### src/rtl/counter_seq_ctrl.sv
// counter_seq_ctrl: sequencing controller for the 4-bit up counter datapath.
//
// Holds an embedded WIDTH-bit count register (q) and a PW-bit prescaler (pc).
// It runs one-shot or periodic count sequences up to a terminal value that is
// latched at start. It emits a count-enable tick (ce_out) once every presc+1
// cycles. It also emits a one-cycle done pulse when the terminal count is
// reached.
//
// Ports:
//   clk     in   system clock, all state updates on the rising edge
//   clr     in   synchronous active-high reset, overrides every other input
//   start   in   begin a sequence (acted on in IDLE or DONE)
//   stop    in   abort the sequence and return to IDLE
//   pause   in   level; freezes an active sequence while high
//   mode    in   0 = one-shot, 1 = periodic (sampled live)
//   term    in   terminal count, latched at start
//   presc   in   prescale value, latched at start
//   ce_out  out  count-enable tick
//   q       out  current count
//   busy    out  high in RUN or HOLD
//   done    out  registered one-cycle pulse at terminal count
//   state   out  IDLE=00, RUN=01, HOLD=10, DONE=11

module counter_seq_ctrl #(
    parameter int unsigned WIDTH = 4,
    parameter int unsigned PW    = 4
) (
    input  logic             clk,
    input  logic             clr,
    input  logic             start,
    input  logic             stop,
    input  logic             pause,
    input  logic             mode,
    input  logic [WIDTH-1:0] term,
    input  logic [PW-1:0]    presc,
    output logic             ce_out,
    output logic [WIDTH-1:0] q,
    output logic             busy,
    output logic             done,
    output logic [1:0]       state
);

    typedef enum logic [1:0] {
        StIdle = 2'b00,
        StRun  = 2'b01,
        StHold = 2'b10,
        StDone = 2'b11
    } state_e;

    state_e           st;
    logic [PW-1:0]    pc;
    logic [PW-1:0]    presc_l;
    logic [WIDTH-1:0] term_l;
    logic [WIDTH-1:0] q_next;

    assign state  = st;
    assign busy   = (st == StRun) || (st == StHold);
    assign ce_out = (st == StRun) && (pc == presc_l) && !pause && !stop;

    // WIDTH-bit increment; term_l is always reached before q could wrap.
    assign q_next = q + WIDTH'(1);

    always_ff @(posedge clk) begin
        if (clr) begin
            st      <= StIdle;
            q       <= '0;
            pc      <= '0;
            term_l  <= '0;
            presc_l <= '0;
            done    <= 1'b0;
        end else begin
            done <= 1'b0;
            unique case (st)
                StIdle: begin
                    q  <= '0;
                    pc <= '0;
                    // Priority stop > pause > start also applies to starting.
                    if (start && !stop && !pause) begin
                        term_l  <= term;
                        presc_l <= presc;
                        if (term == '0) begin
                            // Zero-length sequence completes immediately.
                            st   <= StDone;
                            done <= 1'b1;
                        end else begin
                            st <= StRun;
                        end
                    end
                end

                StRun: begin
                    if (stop) begin
                        st <= StIdle;
                        q  <= '0;
                        pc <= '0;
                    end else if (pause) begin
                        st <= StHold;
                    end else if (ce_out) begin
                        pc <= '0;
                        if (q_next == term_l) begin
                            done <= 1'b1;
                            if (mode) begin
                                q <= '0;
                            end else begin
                                q  <= term_l;
                                st <= StDone;
                            end
                        end else begin
                            q <= q_next;
                        end
                    end else begin
                        pc <= pc + PW'(1);
                    end
                end

                StHold: begin
                    // q and pc stay frozen so the tick phase is preserved.
                    if (stop) begin
                        st <= StIdle;
                        q  <= '0;
                        pc <= '0;
                    end else if (!pause) begin
                        st <= StRun;
                    end
                end

                StDone: begin
                    if (stop) begin
                        st <= StIdle;
                        q  <= '0;
                        pc <= '0;
                    end else if (start && !pause) begin
                        term_l  <= term;
                        presc_l <= presc;
                        q       <= '0;
                        pc      <= '0;
                        if (term == '0) begin
                            done <= 1'b1;
                        end else begin
                            st <= StRun;
                        end
                    end
                end

                default: st <= StIdle;
            endcase
        end
    end

endmodule

### config.mk
export PLATFORM = asap7
export DESIGN_NAME = counter_seq_ctrl
export DESIGN_NICKNAME = d
export VERILOG_FILES = /design/src/rtl/counter_seq_ctrl.sv
export SDC_FILE = /design/constraint.sdc
export NUM_CORES = 1
export LEC_CHECK = 0
export ABC_AREA = 1
export BUFFER_PORTS_ARGS = -buffer_cell BUFx2_ASAP7_75t_R
export CAP_MARGIN = 10
export CORE_ASPECT_RATIO = 1.25
export CORE_UTILIZATION = 35
export CORNER = TC
export CTS_CLUSTER_DIAMETER = 20
export DETAILED_ROUTE_END_ITERATION = 6
export PLACE_DENSITY_LB_ADDON = 0.15
export SKIP_CTS_REPAIR_TIMING = 1
export SLEW_MARGIN = 15
export SYNTH_ARGS = -nofsm -noshare
export SYNTH_HDL_FRONTEND = slang
export SYNTH_SLANG_ARGS = --single-unit
### constraint.sdc
# times in ps, capacitances in fF
create_clock -name clk -period 226 [get_ports clk]
set_input_delay 33.9 -clock clk [delete_from_list [all_inputs] [get_ports clk]]
set_output_delay 33.9 -clock clk [all_outputs]
set_load 3 [all_outputs]
==> impl_metrics.ini, run 1 <==
[finish]
final_cell_area_um2 = 27.7
final_cell_mix = BUFx3 (30), NAND2x1 (27), BUFx2 (24)
fill_cells = 330
layout.nets = 245
utilization = 0.483
drive_above_1_share = 0.517
num_antenna_cells = 0
final_common_cell = BUFx3
syn_to_final_growth_pct = 33.2

[pwr]
switchingPower_mw = 0.0669
power.total_mw = 0.217
switching_share = 0.308
cell_internal_pwr_mw = 0.150
ir_worst_vdd_mv = 2.11
power_density_mw_per_mm2 = 7840
seqPwrFrac = 0.489
p_clk_frac = 0.231
p_leak_nw = 29.6
power_frac_comb = 0.280

[sta]
hold_viol_final = 0
tightest_slew_ps = 78.9
fin_setup_tns_ps = -458
max-slew-margin-rel = 0.753
fmax_mhz = 3670
setup_viol = 19
period_minus_slack_ps = 273
fin_ws_ps = -46.8
fin_crit_sh = 1.21
rsz0062_at_grt = true
finalMaxSlewViolations = 0
clock_skew_ps = 3.33

[placed_design]
placed_cell_area_um2 = 26.7
dp_slack_ps = -38.4
portBuffers = 22
place.gp.congestion = 0.498
dp_hpwl_um = 333

[run_status]
violations = negative setup slack
status = complete, but fails checks

[logic_synthesis]
syn-cell-area_um2 = 20.8
avgSynthCellArea_um2 = 0.120
ys_seq_area_frac = 0.266
synth_cells = 174
synthArstFlopShare = 0
synth_seq_cells = 19
synth_ff_type = DFFHQNx1
synth_top_area_frac = 0.266
synth_cell_types = 34
synth_fp_nets = 188
synth_top_area_cell = DFFHQNx1
yosys_warnings = 1
synthTopCellsByArea = DFFHQNx1 (27%), NAND2x1 (14%), AOI21x1 (6.7%)

[route]
drtAntennaViolNets = 0
avgRoutedWirePerCell_um = 1.36
wl_um = 398
initialDrtViolationCount = 19
vias_per_cell = 5.16
drc = 0
num_vias = 1507
drt_first_pass_iters = 3

[critical_path]
rrSetupSlack_ps = -39
start_kind = flop
critical_path.startpoint = state[1]
path_class = flop to output port
crit_end = ce_out
timing.rr.end = pc[1]
required_ps = 192
worst-r2r-cell-count = 8
timing.critical_path.arrival_ps = 239
worstReg2RegStart = presc_l[0]
worstPathMaxFanout = 4
cp-end-kind = output port

[clock_tree]
clock_sinks = 19
cts_tree = done
htree_levels = 1
path_clk_slew_ps = 34
cts.path.max_buffers = 2
clk_latency_ps = 46
clk_root_buffer_cell = BUFx2
cts_buffers = 3

[run]
maxCapViolCount = 0

[global_route]
overflow = 0
grt_max_degree = 14
grt_use_total = 0.0555
grt_pass1_vias = 1646
grt_pass1_wl_um = 672

[floorplanning]
dieArea_um2 = 94.6
io_pins = 23
die_width_um = 8.90
rows = 31
core_um2 = 57.4
start_util = 0.363
die_y_um = 10.6

[hold_path]
hp-class = input port to flop
==> sequential cells by signal (all words and copies together) (netlist names) <==
register,count
state,2
presc_l,4
q,4
pc,4
term_l,4
done,1
==> Yosys cell counts, drive strengths merged (2+ instances only) <==
| library cell | count |
|---|---|
| NAND2 | 37 |
| INV | 26 |
| DFFHQN | 19 |
| NOR2 | 19 |
| AOI21 | 12 |
| OA21 | 11 |
| AO21 | 7 |
| OA211 | 6 |
| AND2 | 5 |
| BUF | 5 |
| OAI21 | 5 |
| XNOR2 | 5 |
| AND3 | 3 |
| NAND3 | 2 |
| OR3 | 2 |
| XOR2 | 2 |
==> critical path, stage by stage (launching register included) <==
cell,delay (ps)
DFFHQNx2,76
INVx4,13
NOR2x1,16
AND3x2,37
NAND2x2,14
INVx2,14
BUFx6f,19
==> worst min path at each step <==
stage | slack, ps | end | start | cells after the start
final | 6 | term_l[1] | term[1] | 2
after global routing | 5 | term_l[1] | term[1] | 2
after CTS | 5 | term_l[1] | term[1] | 2
after detailed placement | 63 | term_l[1] | term[1] | 2
after global placement | 63 | term_l[1] | term[1] | 2
after floorplan | 45 | term_l[1] | term[1] | 1
==> stage by stage <==
stage | hold slack [ps] | cells
detailed placement | 63.2 | 283
global placement | 63.2 | 283
CTS | 5.17 | 287
finish | 6.43 | 292
global route | 4.76 | 292
floorplan | 44.7 | 174
==> kinds of logic after synthesis <==
family | count (synthesis) | synth area share
AO/OA/AOI/OAI | 45 | 0.240
flip-flops | 19 | 0.266
XOR/XNOR | 7 | 0.0546
buffers and inverters | 31 | 0.0959
AND/OR/NAND/NOR | 72 | 0.344
==> layout make-up <==
type	count	area, um2	area share
flip-flops and latches	19	5.55	0.200
repair buffers	56	4.96	0.179
multi-input cells	124	13.7	0.494
well taps	62	1.81	0.0652
inverters	26	1.36	0.0489
clock buffers	4	0.292	0.0105
repair inverters	1	0.0729	0.00263
==> routing by layer <==
| layer | track usage | vias to the layer above | wire [um] |
|---|---|---|---|
| M3 | 0.130 | 41 | 223 |
| M2 | 0.104 | 781 | 145 |
| M5 | 0.0169 | 0 | 11 |
| M4 | 0.0150 | 16 | 17 |
| M6 | 0 | 0 | 0 |
| M7 | 0 | - | 0 |
| M1 | - | 669 | - |
==> power by group through the flow <==
stage	Sequential, mW	Clock, mW	Combinational, mW
6_report	0.106	0.0502	0.0609
5_1_grt	0.107	0.0533	0.0641
4_1_cts	0.106	0.0512	0.0587
3_5_place_dp	0.111	0	0.0585
3_3_place_gp	0.111	0	0.0582
2_1_floorplan	0.112	0	0.0410
Note: power is estimated with default switching activity, not from simulation.
==> run 2: changes to the inputs <==
HOLD_SLACK_MARGIN = 15.0   (was unset)
==> run 2 against run 1 <==
Net effect: critical endpoint unchanged; largest power group unchanged; setup slack got worse by 0.32 ps; non-clock buffer count grew 8; via count is 1.9% higher; clock power hardly changed; clock-buffer cell count unchanged; the flow still finishes with violations (negative setup slack).
==> impl_metrics.ini, run 2 (synthesis results as in run 1) <==
[finish]
regArea_um2 = 5.55
drive_above_1_share = 0.534
utilization = 0.494
final_cell_area_um2 = 28.3
multi_input_area_um2 = 13.7
final_cell_mix = BUFx2 (32), BUFx3 (30), NAND2x1 (27)
num_antenna_cells = 0
final-instance-count-excl-fill = 300
layout.nets = 253
syn_to_final_growth_pct = 36.0
final_common_cell = BUFx2
fill_cells = 330

[hold_path]
hold_start = clr
hp-class = input port to flop
holdPathStages = 3
holdPathEnd = state[1]

[clock_tree]
cts_tree = done
clk_latency_ps = 46
htree_levels = 1
clk_root_buffer_cell = BUFx2
path_clk_slew_ps = 34
cts.path.max_buffers = 2
cts_buffers = 3
clock_sinks = 19

[run_status]
violations = negative setup slack
status = complete, but fails checks

[route]
vias_per_cell = 5.12
drc = 0
drtAntennaViolNets = 0
initialDrtViolationCount = 11
wl_um = 401
num_vias = 1535
drt_first_pass_iters = 4
avgRoutedWirePerCell_um = 1.34

[global_route]
grt_pass1_vias = 1646
grt_pass1_wl_um = 672
grt_max_degree = 14
grt_use_total = 0.0555
overflow = 0

[floorplanning]
die_y_um = 10.6
core_um2 = 57.4
die_width_um = 8.90
rows = 31
start_util = 0.363
dieArea_um2 = 94.6
io_pins = 23

[critical_path]
path_class = flop to output port
cp-end-kind = output port
worstPathMaxFanout = 4
worst-r2r-cell-count = 8
rrSetupSlack_ps = -39
critical_path.startpoint = state[1]
timing.rr.end = pc[1]
worstReg2RegStart = presc_l[0]
timing.critical_path.arrival_ps = 239
start_kind = flop
required_ps = 192

[sta]
fmax_mhz = 3660
rsz0062_at_grt = true
setup_viol = 19
finalMaxSlewViolations = 0
fin_ws_ps = -47.2
hold_viol_final = 0
holdWs_ps = 18.5
tightest_slew_ps = 79.9
fin_crit_sh = 1.21
clock_skew_ps = 3.42
max-slew-margin-rel = 0.750
period_minus_slack_ps = 273

[pwr]
power_density_mw_per_mm2 = 7770
ir_worst_vdd_mv = 2.13
p_leak_nw = 30.1

[run]
maxCapViolCount = 0

[placed_design]
place.gp.congestion = 0.498
dp_hpwl_um = 333
placed_cells = 283
placed_cell_area_um2 = 26.7
portBuffers = 22
[run 2: changes by cell type in the layout (fill, tap and decap cells not counted)]
cell / before / now
BUFx2: 24 / 32
[run 2: metrics by stage]
| step | setup WS, ps | setup TNS, ps | total power [mW] |
|---|---|---|---|
| floorplan | -26.2 | -337 | 0.153 |
| global route | -56.6 | -654 | 0.226 |
| detailed placement | -38.4 | -404 | 0.169 |
| CTS | -62.4 | -524 | 0.216 |
| finish | -47.2 | -455 | 0.220 |
| global placement | -33.7 | -366 | 0.169 |
[run 2: worst max path at each step]
stage | slack, ps | to
2_1_floorplan | -26 | term_l[0]
3_3_place_gp | -34 | q[0]
3_5_place_dp | -38 | q[0]
4_1_cts | -62 | ce_out
5_1_grt | -57 | ce_out
6_report | -47 | ce_out
[run 2: critical path: stages (launching register included)]
cell and delay [ps]:
DFFHQNx2 76, INVx4 13, NOR2x1 16, AND3x2 37, NAND2x2 14, INVx2 14
BUFx6f 19
[run 2: layout make-up]
class,instances,area share
multi-input cells,124,0.484
flip-flops and latches,19,0.196
repair buffers,64,0.196
well taps,62,0.0638
inverters,26,0.0479
clock buffers,4,0.0103
repair inverters,1,0.00257
[run 2: power breakdown]
group | leakage, nW | internal, mW | switching [mW]
registers | 4.25 | 0.103 | 0.00281
logic | 25.6 | 0.0306 | 0.0326
clock network | 0.273 | 0.0181 | 0.0323
[run 2: metal layers]
metal	part of all wire	wire length (um)	up-vias	GRT usage
M3	0.56	223	37	0.130
M6	0	0	0	0
M1	-	-	685	-
M7	0	0	-	0
M5	0.030	12	0	0.0169
M4	0.032	13	16	0.0150
M2	0.38	152	797	0.104
==> run 3: changes to the inputs <==
HOLD_SLACK_MARGIN = 5.0   (was 15.0)
SETUP_SLACK_MARGIN = 20.0   (was unset)
==> run 3 against run 2 <==
Net effect: the flow still finishes with violations (negative setup slack); sequential share of layout area decreased by 0.18 points; critical path depth unchanged; wire length decreased by 1.0%; clock skew decreased by 0.13 ps; maximum frequency increased by 0.41%; critical path type unchanged; combinational power decreased by 1%; largest power group unchanged; utilization increased by 0.46 points.
==> impl_metrics.ini, run 3 (synthesis results as in run 1) <==
[floorplanning]
die_width_um = 8.90
die_y_um = 10.6
core_um2 = 57.4
io_pins = 23
rows = 31
start_util = 0.363
dieArea_um2 = 94.6

[sta]
hold_viol_final = 0
clock_skew_ps = 3.29
tightest_slew_ps = 79.0
period_minus_slack_ps = 272
rsz0062_at_grt = true
setup_viol = 19
finalMaxSlewViolations = 0
max-slew-margin-rel = 0.753
fin_crit_sh = 1.20
holdWs_ps = 7.36
fmax_mhz = 3680
fin_ws_ps = -46.0

[pwr]
ir_worst_vdd_mv = 2.11
p_clk_frac = 0.229
cell_internal_pwr_mw = 0.152
seqPwrFrac = 0.485
p_leak_nw = 31.9
switching_share = 0.307
power_frac_comb = 0.286
switchingPower_mw = 0.0671
power_density_mw_per_mm2 = 7660

[placed_design]
place.gp.congestion = 0.498
dp_hpwl_um = 333
portBuffers = 22
placed_cell_area_um2 = 26.7

[hold_path]
hold_start = term[3]
hp-class = input port to flop

[run_status]
violations = negative setup slack
status = complete, but fails checks

[route]
num_vias = 1527
initialDrtViolationCount = 8
drt-m2-wl_um = 144
vias_per_cell = 5.14
drtAntennaViolNets = 0
wl_um = 397
routed-wl-m3_um = 221
drt_first_pass_iters = 4
wl_m4_um = 19
avgRoutedWirePerCell_um = 1.34
drc = 0

[critical_path]
rrSetupSlack_ps = -39
worstReg2RegStart = presc_l[0]
path_class = flop to output port
worst-r2r-cell-count = 8
required_ps = 192
start_kind = flop
critical_path.startpoint = state[1]
crit_end = ce_out
timing.critical_path.arrival_ps = 238
worstPathMaxFanout = 4
cp-end-kind = output port
timing.rr.end = pc[1]

[clock_tree]
clk_latency_ps = 46
path_clk_slew_ps = 34
clk_root_buffer_cell = BUFx2
htree_levels = 1
clock_sinks = 19
cts.path.max_buffers = 2
cts_buffers = 3
cts_tree = done

[finish]
layout.nets = 250
final_common_cell = BUFx3
fill_cells = 329
drive_above_1_share = 0.532
num_antenna_cells = 0
syn_to_final_growth_pct = 37.2
final_cell_mix = BUFx3 (34), NAND2x1 (27), BUFx2 (20)
utilization = 0.498
final_cell_area_um2 = 28.6

[global_route]
grt-busiest-layer = M3
grtUsagem4 = 0.0150
m2_usage = 0.104
grt_max_degree = 14
overflow = 0
grt_pass1_vias = 1646
grtUsagem3 = 0.130
grt_use_total = 0.0555
grt_pass1_wl_um = 672

[run]
maxCapViolCount = 0
## run 3: power groups by stage
stage,Sequential [mW],Clock [mW],Combinational [mW]
after global placement,0.111,0,0.0582
after floorplan,0.112,0,0.0410
after global routing,0.106,0.0533,0.0658
final,0.106,0.0502,0.0626
after CTS,0.106,0.0512,0.0587
after detailed placement,0.111,0,0.0585
## run 3: worst min-delay path by stage
| stage | slack [ps] | depth (start not counted) | endpoint |
|---|---|---|---|
| after floorplan | 45 | 1 | term_l[1] |
| after global placement | 63 | 2 | term_l[1] |
| after detailed placement | 63 | 2 | term_l[1] |
| after CTS | 5 | 2 | term_l[1] |
| after global routing | 6 | 2 | term_l[2] |
| final | 7 | 2 | term_l[3] |
## run 3: critical path: stages (launching register included)
cell and delay, ps:
DFFHQNx2 74, INVx4 14, NOR2x1 17, AND3x2 36, NAND2x2 14, INVx2 15, BUFx6f 19
## run 3: through the flow
| step | power, mW | setup TNS (ps) | setup WS, ps | std cells |
|---|---|---|---|---|
| after CTS | 0.216 | -524 | -62.4 | 287 |
| after global placement | 0.169 | -366 | -33.7 | 283 |
| after global routing | 0.226 | -670 | -55.8 | 297 |
| after detailed placement | 0.169 | -404 | -38.4 | 283 |
| final | 0.219 | -470 | -46.0 | 297 |
| after floorplan | 0.153 | -337 | -26.2 | 174 |
## run 3: metal layers
layer  share of wire  up-vias
M7                 0        -
M6                 0        0
M5             0.030        0
M4             0.048       18
M3              0.56       47
M2              0.36      783
M1                 -      679
## run 3: final cells by class
| class | instances | area [um2] | share of cell area |
|---|---|---|---|
| repair buffers | 61 | 5.74 | 0.201 |
| inverters | 26 | 1.41 | 0.0495 |
| clock buffers | 4 | 0.292 | 0.0102 |
| well taps | 62 | 1.81 | 0.0632 |
| repair inverters | 1 | 0.0729 | 0.00255 |
| flip-flops and latches | 19 | 5.55 | 0.194 |
| multi-input cells | 124 | 13.7 | 0.479 |
